===== config.mk =====
export PLATFORM = asap7
export DESIGN_NAME = mem_word_ctrl
export DESIGN_NICKNAME = d
export VERILOG_FILES = /design/src/rtl/mem_ctrl_pkg.sv /design/src/rtl/mem_word_ctrl.sv
export SDC_FILE = /design/constraint.sdc
export NUM_CORES = 1
export LEC_CHECK = 0
export BUFFER_PORTS_ARGS = -buffer_cell BUFx2_ASAP7_75t_R
export CORE_AREA = 2.5 2.5 16 10.9
export CORNER = BC
export DETAILED_ROUTE_END_ITERATION = 6
export DIE_AREA = 0 0 18.5 13.4
export PLACE_DENSITY = 0.66
export SLEW_MARGIN = 20
export SYNTH_ARGS = -nofsm -noshare
export SYNTH_HDL_FRONTEND = slang
export SYNTH_SLANG_ARGS = --single-unit

===== constraint.sdc =====
# times in ps, capacitances in fF
create_clock -name clk -period 260 [get_ports clk]
set_input_delay 39 -clock clk [delete_from_list [all_inputs] [get_ports clk]]
set_output_delay 39 -clock clk [all_outputs]
set_load 0.5 [all_outputs]

===== src/rtl/mem_ctrl_pkg.sv =====
// Shared types and encodings for the byte/word RAM front-end controller.
package mem_ctrl_pkg;

   typedef enum logic [2:0] {
      ST_IDLE,
      ST_B0,
      ST_B1,
      ST_RD_LAST,
      ST_RESP,
      ST_ERR
   } state_e;

   localparam logic SIZE_BYTE = 1'b0;
   localparam logic SIZE_WORD = 1'b1;

   localparam logic RW_READ  = 1'b0;
   localparam logic RW_WRITE = 1'b1;

   localparam int MEM_DEPTH_DEFAULT = 512;

endpackage


===== src/rtl/mem_word_ctrl.sv =====
// Splits byte/word requests into little-endian byte accesses on an 8-bit RAM; 2-4 edges accept->response.
// One request in flight: req_ready low until the response handshakes; rsp_ready low stalls in RESP indefinitely.
module mem_word_ctrl
   import mem_ctrl_pkg::*;
#(
   parameter int ADDR_W    = 10,
   parameter int MEM_DEPTH = MEM_DEPTH_DEFAULT,
   parameter int DATA_W    = 8
) (
   input  logic                  clk,
   input  logic                  rst_n,
   input  logic                  req_valid,
   output logic                  req_ready,
   input  logic                  req_we,
   input  logic                  req_size,
   input  logic [ADDR_W-1:0]     req_addr,
   input  logic [2*DATA_W-1:0]   req_wdata,
   output logic                  rsp_valid,
   input  logic                  rsp_ready,
   output logic [2*DATA_W-1:0]   rsp_rdata,
   output logic                  rsp_err,
   output logic                  mem_rw_select,
   output logic [ADDR_W-1:0]     mem_address,
   output logic [DATA_W-1:0]     mem_data_in,
   input  logic [DATA_W-1:0]     mem_data_out
);

   state_e                state_q;
   logic                  req_ready_q;
   logic                  rsp_valid_q;
   logic [2*DATA_W-1:0]   rsp_rdata_q;
   logic                  rsp_err_q;
   logic                  mem_rw_q;
   logic [ADDR_W-1:0]     mem_addr_q;
   logic [DATA_W-1:0]     mem_din_q;

   logic                  we_q;
   logic                  size_q;
   logic [ADDR_W-1:0]     addr_q;
   logic [DATA_W-1:0]     wdata_hi_q;

   // Last byte touched by the request, one bit wider so 0x3FF+1 cannot wrap into range.
   logic [ADDR_W:0]       last_addr;
   logic                  range_err;

   assign last_addr = {1'b0, req_addr} + {{ADDR_W{1'b0}}, req_size};
   assign range_err = (last_addr >= (ADDR_W+1)'(MEM_DEPTH));

   always_ff @(posedge clk or negedge rst_n) begin
      if (!rst_n) begin
         state_q     <= ST_IDLE;
         req_ready_q <= 1'b0;
         rsp_valid_q <= 1'b0;
         rsp_rdata_q <= '0;
         rsp_err_q   <= 1'b0;
         mem_rw_q    <= RW_READ;
         mem_addr_q  <= '0;
         mem_din_q   <= '0;
         we_q        <= RW_READ;
         size_q      <= SIZE_BYTE;
         addr_q      <= '0;
         wdata_hi_q  <= '0;
      end else begin
         case (state_q)
            ST_IDLE: begin
               req_ready_q <= 1'b1;
               if (req_valid && req_ready_q) begin
                  req_ready_q <= 1'b0;
                  we_q        <= req_we;
                  size_q      <= req_size;
                  addr_q      <= req_addr;
                  wdata_hi_q  <= req_wdata[2*DATA_W-1:DATA_W];
                  rsp_rdata_q <= '0;
                  rsp_err_q   <= 1'b0;
                  if (range_err) begin
                     state_q <= ST_ERR;
                  end else begin
                     state_q    <= ST_B0;
                     mem_addr_q <= req_addr;
                     mem_rw_q   <= req_we;
                     mem_din_q  <= req_wdata[DATA_W-1:0];
                  end
               end
            end
            ST_B0: begin
               if (size_q == SIZE_WORD) begin
                  state_q    <= ST_B1;
                  mem_addr_q <= addr_q + ADDR_W'(1);
                  mem_din_q  <= wdata_hi_q;
               end else if (we_q == RW_WRITE) begin
                  state_q     <= ST_RESP;
                  mem_rw_q    <= RW_READ;
                  rsp_valid_q <= 1'b1;
               end else begin
                  state_q  <= ST_RD_LAST;
                  mem_rw_q <= RW_READ;
               end
            end
            ST_B1: begin
               // RAM read latency: byte 0 is on mem_data_out while byte 1 is being addressed.
               if (we_q == RW_WRITE) begin
                  state_q     <= ST_RESP;
                  mem_rw_q    <= RW_READ;
                  rsp_valid_q <= 1'b1;
               end else begin
                  state_q                  <= ST_RD_LAST;
                  mem_rw_q                 <= RW_READ;
                  rsp_rdata_q[DATA_W-1:0]  <= mem_data_out;
               end
            end
            ST_RD_LAST: begin
               if (size_q == SIZE_WORD) begin
                  rsp_rdata_q[2*DATA_W-1:DATA_W] <= mem_data_out;
               end else begin
                  rsp_rdata_q[DATA_W-1:0] <= mem_data_out;
               end
               mem_rw_q    <= RW_READ;
               state_q     <= ST_RESP;
               rsp_valid_q <= 1'b1;
            end
            ST_ERR: begin
               state_q     <= ST_RESP;
               rsp_err_q   <= 1'b1;
               rsp_valid_q <= 1'b1;
            end
            ST_RESP: begin
               if (rsp_ready) begin
                  rsp_valid_q <= 1'b0;
                  req_ready_q <= 1'b1;
                  state_q     <= ST_IDLE;
               end
            end
            default: begin
               state_q     <= ST_IDLE;
               mem_rw_q    <= RW_READ;
               rsp_valid_q <= 1'b0;
            end
         endcase
      end
   end

   assign req_ready     = req_ready_q;
   assign rsp_valid     = rsp_valid_q;
   assign rsp_rdata     = rsp_rdata_q;
   assign rsp_err       = rsp_err_q;
   assign mem_rw_select = mem_rw_q;
   assign mem_address   = mem_addr_q;
   assign mem_data_in   = mem_din_q;

endmodule


Yosys cells after proc, flatten, opt, wreduce, memory -nomap -nowiden:

Index checks and enable logic that the tools add are counted.

* add/subtract/negate cells: 2
* order comparisons: 1
* mux-type cells: 33
* reductions and logical operators: 18
* equality and inequality tests: 13
* bitwise operators: 2

Operators with widths (number)
* 2-to-1 mux 8 bit: 6
* one-hot mux 8 bit (2 select lines): 2
* 2-to-1 mux 10 bit: 3
* one-hot mux 8 bit (3 select lines): 1
* one-hot mux 10 bit (2 select lines): 1
* 2-to-1 mux 16 bit: 1
* != test 2 bit (second input constant): 8
* 2-to-1 mux 3 bit: 5
* one-hot mux 3 bit (5 select lines): 1
* AND reduction 4 bit: 3
* adder 10 x 1 -> 11 bit: 1
* greater-or-equal comparator 11 x 10 -> 1 bit (second input constant): 1
* adder 10 x 1 -> 10 bit (second input constant): 1
* 2-to-1 mux 1 bit: 9
* AND reduction 2 bit: 4
* nonzero test 2 bit: 4
* equality test 3 x 2 -> 1 bit (second input constant): 2
* equality test 3 bit (second input constant): 2
* AND reduction 3 bit: 2
* one-hot mux 1 bit (5 select lines): 1
* one-hot mux 1 bit (2 select lines): 2
* OR reduction 2 bit: 2
* equality test 3 x 1 -> 1 bit (second input constant): 1
* zero test 3 bit: 1
* other kinds (4): 5

* input port bits: 40
* flip-flop bits (word level): 61

Logic depth before layout (Yosys ltp):

Gate-level depths: netlist of run 1.

* depth after elaboration: 5
* mapped depth: 7
* mapped depth without buffers: 4

Worst setup path after synthesis of run 1:

No wires, ideal clock.

* kind: reg2reg
* start point: register state_q[1]
* end point: register mem_addr_q[6], in the netlist mem_address[6]
* data arrival time: 175.4 ps
* clock period less this slack: 190.4 ps
* data required time: 245.0 ps
* stages on the path, launching flop included: 7
* library setup time: 15.0 ps
* setup slack: 69.6 ps
* path through: DFFASRHQNx1 INVx1 OR4x1 BUFx3 BUFx2 OA211x2 AOI21x1

* cells in the longest elaborated chain, start to end: 3
* elaborated cells on any way between the ends: 8
* those cells by class: eq/ne (4); mux (1); reduce/logical (3)

RTL lines
* start, declared: line mem_word_ctrl.sv:28 `state_e state_q;`
* start signal, assigned: line mem_word_ctrl.sv:51 `state_q <= ST_IDLE;`
* start signal, assigned: line mem_word_ctrl.sv:76 `state_q <= ST_ERR;`
* start signal, assigned: line mem_word_ctrl.sv:78 `state_q <= ST_B0;`
* equality test 3 x 1 -> 1 bit / zero test 3 bit (equally long branches): line mem_word_ctrl.sv:64 `case (state_q)`
* != test 2 bit (no source line) / nonzero test 2 bit (equally long branches)
* AND reduction 4 bit (no source line)
* end signal, assigned: line mem_word_ctrl.sv:79 `mem_addr_q <= req_addr;`
* end signal, assigned: line mem_word_ctrl.sv:88 `mem_addr_q <= addr_q + ADDR_W'(1);`
* end, declared: line mem_word_ctrl.sv:34 `logic [ADDR_W-1:0] mem_addr_q;`

Parallel ways exist; a longest one is shown, timed or not.
A chain may end at the register's enable or synchronous reset.

Final worst setup path of run 1:

* start point: register state_q[0]
* end point: register mem_addr_q[7], in the netlist mem_address[7]

The elaborated chain is that of the path after synthesis.

==> flow_summary.json, run 1 <==
{
  "synth_cell_types": 33,
  "clock_path_buffers": 2,
  "cts_resized": 0,
  "worst-setup-path-type": "reg -> reg",
  "start_util_pct": 45.4,
  "synthTopCellsByArea": "DFFASRHQNx1, AO21x1, OA211x2, INVx1, OAI21x1",
  "cpPeakStageDelay_ps": 56,
  "worstMarginPinSlew_ps": 164,
  "synth_comb_area_leader": "compound AO/OA/AOI/OAI gates",
  "hold_class": "in -> reg",
  "n_antenna_cell": 0,
  "power_density_nw_per_um2": 34500,
  "finalSetupViolations": 0,
  "synthAdderAreaFrac_pct": 0,
  "h-tree-depth": 3,
  "die_w_um": 18.5,
  "postCtsSetupBuffers": 0,
  "die_h_um": 13.4,
  "path_buf_inv": 2,
  "cp_cell_sequence": "BUFx6f, INVx1, NAND2x1, AO22x1, AO21x1",
  "cts_tree": "built",
  "syn_to_final_growth_pct": 22.1,
  "outcome": "finished clean",
  "hold_violations": 0,
  "clock_sinks": 61,
  "nFillCells": 617,
  "die_area_um2": 248,
  "holdPathStages": 2,
  "synth_top_cell_by_area": "DFFASRHQNx1",
  "viasPerCell": 7.16,
  "crit_required_ps": 291,
  "fin_skew_ps": 2.27,
  "synthSimpleGateAreaFrac_pct": 13.0,
  "post-route-util_pct": 55.5,
  "maxCapViolCount": 0,
  "peakVddDrop_mv": 8.19,
  "arrival_ps": 271,
  "yosysWarnings": 1,
  "synth_compound_area_share_pct": 29.6,
  "syn_area_um2": 49.5,
  "cts-root-buf": "BUFx4",
  "finalCriticalPeriod_ps": 240,
  "fp-row-count": 30,
  "ys_seq_area_share_pct": 46.7,
  "synth.top_cell.area_share_pct": 46.7,
  "drive_above_1_share_pct": 34.9,
  "ctsHoldBuffers": 0,
  "io_pins": 78,
  "rsz0062_at_grt": "no",
  "finalSetupTns_ps": 0,
  "clk_latency_ps": 45,
  "dr_total_vias": 3872,
  "grt-ovfl-total": 0,
  "cp-end-kind": "flop",
  "syn-mean-instance-area_um2": 0.145,
  "grt.total_usage_pct": 5.91,
  "dpl.hpwl_um": 948,
  "max_slew_margin_pct": 48.9,
  "critPathTopFamily": "buffers and inverters",
  "grt_max_degree": 62,
  "hold-worst-slack_ps": 5.47,
  "slowest_stage": "NAND2x1",
  "reg2regPathDepth": 5,
  "grt_pass1_wl_um": 1860,
  "grt_pass1_vias": 3456,
  "drt_iter0_drc": 124,
  "ys_seq_elements": 61,
  "cts.clk_slew.worst_paths_ps": 15,
  "wl_m2_um": 466,
  "avgRoutedWirePerCell_um": 2.24,
  "postSynthCellCount": 342,
  "ant_nets": 0,
  "io_buffers": 77,
  "post-route-period-util_pct": 92.2,
  "fmax_ghz": 4.17,
  "wl_m4_um": 185,
  "drcViolationCount": 0,
  "dr.pass1.iters": 4,
  "path_depth": 5,
  "cts_buffers": 9,
  "crit_fanout": 22,
  "wl_m3_um": 470,
  "gp_congestion": 0.556,
  "p_leak_nw": 28.6,
  "drt-total-wl_um": 1210,
  "coreArea_um2": 109,
  "synthXorXnorAreaFrac_pct": 1.62,
  "critPathLaunchType": "flop",
  "drv_slew": 0,
  "nets": 516
}
[Yosys cell counts]
| library cell | number |
|---|---|
| DFFASRHQNx1 | 61 |
| INVx1 | 49 |
| AO21x1 | 47 |
| OA211x2 | 30 |
| OA21x2 | 20 |
| OAI21x1 | 18 |
| NOR2x1 | 17 |
| AOI21x1 | 15 |
| BUFx2 | 15 |
| AND5x1 | 8 |
| AND3x1 | 7 |
| OR4x1 | 7 |
| AND4x1 | 6 |
| BUFx3 | 6 |
| OR3x1 | 5 |
| BUFx6f | 4 |
| AND2x2 | 3 |
| NAND2x1 | 3 |
| XOR2x2 | 3 |
| AO22x1 | 2 |
| AOI22x1 | 2 |
| NAND3x1 | 2 |
| XNOR2x2 | 2 |
| AO211x2 | 1 |
| AO31x2 | 1 |
| AO32x1 | 1 |
| BUFx4f | 1 |
| NAND3x2 | 1 |
| NOR3x1 | 1 |
| OR3x2 | 1 |
| OR4x2 | 1 |
| OR5x1 | 1 |
| TIEHIx1 | 1 |
[per-layer routing]
layer / track usage (%) / up-vias / part of all wire [%]
M4: 3.53 / 58 / 15
M2: 14.0 / 2110 / 38
M7: 0 / - / 0
M3: 8.92 / 298 / 39
M6: 0 / 0 / 0
M1: - / 1406 / -
M5: 2.90 / 0 / 7.5
[metrics by stage]
| step | cell area [um2] | cells | worst slack [ps] | total power [mW] |
|---|---|---|---|---|
| floorplan | 52.1 | 402 | 69.6 | 1.58 |
| global placement | 58.5 | 525 | 36.0 | 1.78 |
| detailed placement | 58.5 | 525 | 30.3 | 1.79 |
| CTS | 60.4 | 541 | 27.3 | 2.10 |
| global route | 60.4 | 541 | 14.2 | 2.17 |
| finish | 60.4 | 541 | 20.2 | 2.09 |
[state kept, by name, summed over array words and instances, names as in the netlist, 3 cells and up]
register	flops
rsp_rdata	16
addr_q	10
mem_address	10
mem_data_in	8
wdata_hi_q	8
state_q	3
[power by group]
group / switching [mW] / internal [mW] / total (mW)
Clock: 0.127 / 0.180 / 0.307
Sequential: 0.139 / 0.578 / 0.718
Combinational: 0.529 / 0.535 / 1.06
[final timing paths]
check,startpoint,endpoint,slack (ps)
max,state_q[0]$_DFFE_PN0P_,mem_address[7]$_DFFE_PN0P_,20
min,req_wdata[11],wdata_hi_q[3]$_DFFE_PN0P_,5
max reg2reg,state_q[0]$_DFFE_PN0P_,mem_address[7]$_DFFE_PN0P_,20
min reg2reg,rsp_valid$_DFFE_PN0P_,rsp_valid$_DFFE_PN0P_,39
max in group asynchronous,rst_n,rsp_rdata[8]$_DFFE_PN0P_,195
min in group asynchronous,rst_n,rsp_valid$_DFFE_PN0P_,22
[cell usage in the layout, fill, tap and decap left out]
cell type and instances:
AO31x2 1, INVx1 49, OR3x2 1, TIEHIx1 61, AND3x1 7, AND4x1 6, XNOR2x2 2, AOI22x1 2
NAND3x1 2, OA21x2 20, NOR2x1 17, OR5x1 1, DFFASRHQNx1 61, AO211x2 1, BUFx3 8, OAI21x1 18
AOI21x1 15, OR4x1 7, AO32x1 1, NAND3x2 1, AO21x1 47, AO22x1 2, NAND2x1 3, XOR2x2 3
BUFx6f 4, INVx3 2, NOR3x1 1, BUFx4 9, BUFx8 4, BUFx12 1, AND2x2 3, OA211x2 30
AND5x1 8, BUFx2 77, OR4x2 1, OR3x1 5
[cell families after synthesis]
group	after synthesis
AO/OA/AOI/OAI	137
XOR/XNOR	5
buffers and inverters	75
flip-flops	61
other	1
AND/OR/NAND/NOR	63
[final cells by class]
cell class,count,area [um2],area share (%)
Sequential cell,61,23.1,38.3
Multi-Input combinational cell,205,21.9,36.2
Timing Repair Buffer,89,6.90,11.4
Tie cell,61,2.67,4.41
Inverter,49,2.14,3.55
Clock buffer,14,1.85,3.06
Tap cell,60,1.75,2.89
Clock inverter,2,0.146,0.241
(Power assumes the default switching activity.)
==> run 2: changes to the inputs <==
- PLACE_DENSITY: 0.66 -> 0.71
- REMOVE_ABC_BUFFERS: default -> 1
==> flow_summary.json, run 2 (synthesis gave the netlist of run 1 again) <==
{
  "drcViolationCount": 0,
  "drt-total-wl_um": 1210,
  "total_power_mw": 2.04,
  "p_comb_share_pct": 51.8,
  "hold_violations": 0,
  "critPathTopFamily": "flip-flops",
  "viasPerCell": 7.10,
  "cts_buffers": 9,
  "cts_resized": 0,
  "coreArea_um2": 109,
  "hp-start": "req_wdata[8]",
  "die_area_um2": 248,
  "r2r_start": "state_q[0]$_DFFE_PN0P_",
  "outcome": "finished clean",
  "worstMarginPinSlew_ps": 137,
  "dp_cells": 526,
  "swShare_pct": 39.4,
  "syn_to_final_growth_pct": 21.4,
  "multi_input_area_um2": 21.9,
  "path_buf_inv": 1,
  "min_to": "wdata_hi_q[0]$_DFFE_PN0P_",
  "dp_worst_setup_slack_ps": 29.9,
  "fp-row-count": 30,
  "cp-end-kind": "flop",
  "die_w_um": 18.5,
  "clock_path_buffers": 2,
  "crit_required_ps": 293,
  "gp_congestion": 0.577,
  "pwr-share-seq_pct": 35.1,
  "p_leak_nw": 28.2,
  "instances_no_fill": 542,
  "fin_ws_ps": 22.8,
  "io_buffers": 77,
  "grt_max_degree": 49,
  "wl_m3_um": 517,
  "seq_area_um2": 23.1,
  "grt.total_usage_pct": 5.90,
  "crit_fanout": 16,
  "grt_pass1_vias": 3407,
  "fmax_ghz": 4.21,
  "wl_m2_um": 462,
  "dr_total_vias": 3847,
  "grt_pass1_wl_um": 1860,
  "finalCriticalPeriod_ps": 237,
  "fin_skew_ps": 2.86,
  "largest_reg_flops": 16,
  "drive_above_1_share_pct": 35.1,
  "rr_endpoint": "mem_address[7]$_DFFE_PN0P_",
  "post-route-util_pct": 55.2,
  "hold_class": "in -> reg",
  "ctsHoldBuffers": 0,
  "io_pins": 78,
  "avgRoutedWirePerCell_um": 2.23,
  "nFillCells": 642,
  "maxCapViolCount": 0,
  "clock_sinks": 61,
  "n_antenna_cell": 0,
  "final_common_cell": "BUFx2",
  "finalSetupViolations": 0,
  "max_slew_margin_pct": 57.2,
  "ant_nets": 0,
  "wl_m4_um": 138,
  "drv_slew": 0,
  "slowest_stage": "DFFASRHQNx1",
  "die_h_um": 13.4,
  "path_depth": 4,
  "dr.pass1.iters": 4,
  "cp_cell_sequence": "INVx1, NAND2x1, AO22x1, AO21x1",
  "drt_iter0_drc": 86,
  "peakVddDrop_mv": 6.96,
  "rsz0062_at_grt": "no",
  "reg2regPathDepth": 4,
  "post-route-period-util_pct": 91.3,
  "cts-root-buf": "BUFx4",
  "p_clk_share_pct": 13.1,
  "arrival_ps": 270,
  "dpl_cell_area_um2": 58.4,
  "grt-ovfl-total": 0,
  "h-tree-depth": 3,
  "nets": 517,
  "start_util_pct": 45.4,
  "postCtsSetupBuffers": 0,
  "dpl.hpwl_um": 924,
  "cpPeakStageDelay_ps": 67,
  "fin_area_um2": 60.1,
  "critPathLaunchType": "flop",
  "holdPathStages": 2,
  "worst-setup-path-type": "reg -> reg",
  "cts.clk_slew.worst_paths_ps": 17,
  "clk_latency_ps": 47,
  "p_int_mw": 1.24,
  "layout_common_cells": "BUFx2, DFFASRHQNx1, TIEHIx1",
  "power_switching_mw": 0.805,
  "ff2ff_setup_slack_ps": 23,
  "cts_tree": "built",
  "power_density_nw_per_um2": 34000
}
run 2: routing by layer:
| layer | global-route usage (%) | share of wire (%) |
|---|---|---|
| M2 | 13.5 | 38 |
| M3 | 10.1 | 43 |
| M6 | 0 | 0 |
| M4 | 2.43 | 11 |
| M5 | 3.05 | 7.5 |
| M7 | 0 | 0 |
run 2: metrics by stage:
| step | hold slack (ps) | setup TNS (ps) |
|---|---|---|
| final | 3.09 | 0 |
| after global routing | 0.264 | 0 |
| after CTS | 1.45 | 0 |
| after detailed placement | 38.2 | 0 |
| after global placement | 37.8 | 0 |
| after floorplan | 22.1 | -2069 |
run 2: worst max-delay path by stage:
stage               slack [ps]                    from                         end
floorplan                  -76  state_q[0]$_DFFE_PN0P_   rsp_rdata[10]$_DFFE_PN0P_
global placement            34  state_q[0]$_DFFE_PN0P_  mem_address[7]$_DFFE_PN0P_
detailed placement          30  state_q[0]$_DFFE_PN0P_  mem_address[7]$_DFFE_PN0P_
CTS                         26  state_q[0]$_DFFE_PN0P_  mem_address[7]$_DFFE_PN0P_
global route                17  state_q[0]$_DFFE_PN0P_  mem_address[7]$_DFFE_PN0P_
finish                      23  state_q[0]$_DFFE_PN0P_  mem_address[7]$_DFFE_PN0P_
run 2: cell type report:
cell class | instances | share of cell area, %
Clock inverter | 5 | 0.679
Timing Repair Buffer | 90 | 11.4
Clock buffer | 11 | 2.11
Inverter | 49 | 3.57
Tap cell | 60 | 2.91
Multi-Input combinational cell | 205 | 36.4
Tie cell | 61 | 4.44
Sequential cell | 61 | 38.5
run 2: power groups by stage:
stage | logic, mW | registers [mW] | clock network, mW
floorplan | 0.774 | 0.744 | 0
global placement | 1.05 | 0.723 | 0
detailed placement | 1.06 | 0.725 | 0
CTS | 1.06 | 0.716 | 0.271
global route | 1.12 | 0.726 | 0.282
finish | 1.06 | 0.717 | 0.267
==> run 3: changes to the inputs <==
- REMOVE_ABC_BUFFERS: 1 -> default
==> flow_summary.json, run 3 (synthesis gave the netlist of run 1 again) <==
{
  "grt_pass1_vias": 3362,
  "drt-total-wl_um": 1260,
  "fin_skew_ps": 2.59,
  "cts_tree": "built",
  "arrival_ps": 285,
  "wl_m4_um": 190,
  "rsz0062_at_grt": "no",
  "wl_m2_um": 495,
  "io_buffers": 77,
  "dpl.hpwl_um": 983,
  "dr_total_vias": 3882,
  "nFillCells": 594,
  "grt-ovfl-total": 0,
  "fp-row-count": 30,
  "layout_common_cells": "BUFx2, DFFASRHQNx1, TIEHIx1",
  "fin_area_um2": 60.1,
  "peakVddDrop_mv": 7.12,
  "die_w_um": 18.5,
  "outcome": "finished clean",
  "finalSetupViolations": 0,
  "final_common_cell": "BUFx2",
  "gp_congestion": 0.559,
  "post-route-period-util_pct": 96.4,
  "crit_fanout": 16,
  "ant_nets": 0,
  "power_density_nw_per_um2": 34400,
  "seq_area_um2": 23.1,
  "cp-end-kind": "flop",
  "p_leak_nw": 28.2,
  "slowest_stage": "DFFASRHQNx1",
  "cts_buffers": 9,
  "setup.worst_path.start": "state_q[0]$_DFFE_PN0P_",
  "coreArea_um2": 109,
  "die_h_um": 13.4,
  "h-tree-depth": 3,
  "wl_m3_um": 471,
  "max_slew_margin_pct": 70.0,
  "cpPeakStageDelay_ps": 79,
  "multi_input_area_um2": 21.9,
  "cts_resized": 0,
  "cp_cell_sequence": "INVx1, NAND2x1, AO22x1, AO21x1",
  "start_util_pct": 45.4,
  "n_antenna_cell": 0,
  "die_area_um2": 248,
  "grt_max_degree": 49,
  "fmax_ghz": 3.99,
  "drive_above_1_share_pct": 34.7,
  "critPathLaunchType": "flop",
  "hold_violations": 0,
  "ctsHoldBuffers": 0,
  "r2r_start": "state_q[0]$_DFFE_PN0P_",
  "clock_path_buffers": 2,
  "critPathTopFamily": "flip-flops",
  "drcViolationCount": 0,
  "path_buf_inv": 1,
  "finalCriticalPeriod_ps": 251,
  "ff2ff_setup_slack_ps": 9,
  "hold-worst-slack_ps": 2.44,
  "drv_slew": 0,
  "avgRoutedWirePerCell_um": 2.34,
  "cts-root-buf": "BUFx4",
  "drt_iter0_drc": 139,
  "postCtsSetupBuffers": 0,
  "cts.clk_slew.worst_paths_ps": 15,
  "io_pins": 78,
  "viasPerCell": 7.20,
  "crit_required_ps": 294,
  "syn_to_final_growth_pct": 21.4,
  "dpl_cell_area_um2": 58.2,
  "clock_sinks": 61,
  "maxCapViolCount": 0,
  "worst-setup-path-type": "reg -> reg",
  "hold_class": "in -> async",
  "finalSetupTns_ps": 0,
  "nets": 515,
  "dr.pass1.iters": 4,
  "clk_latency_ps": 46,
  "largest_reg_flops": 16,
  "worstMarginPinSlew_ps": 96.0,
  "grt_pass1_wl_um": 1910,
  "grt.total_usage_pct": 6.14,
  "highest_layer": "M5"
}
==> run 3: cell count changes in the layout (fill, tap and decap cells not counted) <==
cell	previous run	this run
BUFx12	0	1
BUFx2	77	79
BUFx3	11	9
BUFx8	2	3
INVx3	3	0
INVx4	1	0
INVx5	1	0
==> run 3: layer usage <==
layer / vias up / GRT usage (%)
M7: - / 0
M6: 0 / 0
M5: 0 / 3.28
M4: 65 / 2.98
M3: 341 / 8.99
M2: 2073 / 15.3
M1: 1403 / -
==> run 3: stage by stage <==
step / total power [mW] / setup WS, ps / utilization (%) / std cells
finish: 2.07 / 9.23 / 55.2 / 539
global route: 2.15 / 5.12 / 55.2 / 539
CTS: 2.07 / 14.9 / 55.2 / 539
detailed placement: 1.78 / 14.6 / 53.5 / 524
global placement: 1.77 / 24.0 / 53.5 / 524
floorplan: 1.58 / 69.6 / - / 402
==> run 3: cell type report <==
type,count,share of cell area [%]
Multi-Input combinational cell,205,36.4
Inverter,49,3.57
Sequential cell,61,38.5
Tie cell,61,4.44
Clock buffer,15,3.03
Timing Repair Buffer,88,11.1
Tap cell,60,2.91
==> run 3: where the power goes <==
| part | leakage, nW | switching (mW) | internal, mW |
|---|---|---|---|
| registers | 6.97 | 0.154 | 0.578 |
| clock network | 1.46 | 0.123 | 0.169 |
| logic | 19.7 | 0.517 | 0.526 |
| total | 28.2 | 0.794 | 1.27 |
==> run 3: worst paths after layout <==
path / to / cells after the start
hold / removal: mem_rw_select$_DFFE_PN0P_ / 1
min in group clk: wdata_hi_q[1]$_DFFE_PN0P_ / 2
max in group asynchronous: wdata_hi_q[6]$_DFFE_PN0P_ / 2
setup / recovery: mem_address[7]$_DFFE_PN0P_ / 4
setup reg to reg: mem_address[7]$_DFFE_PN0P_ / 4
hold reg to reg: rsp_err$_DFFE_PN0P_ / 1
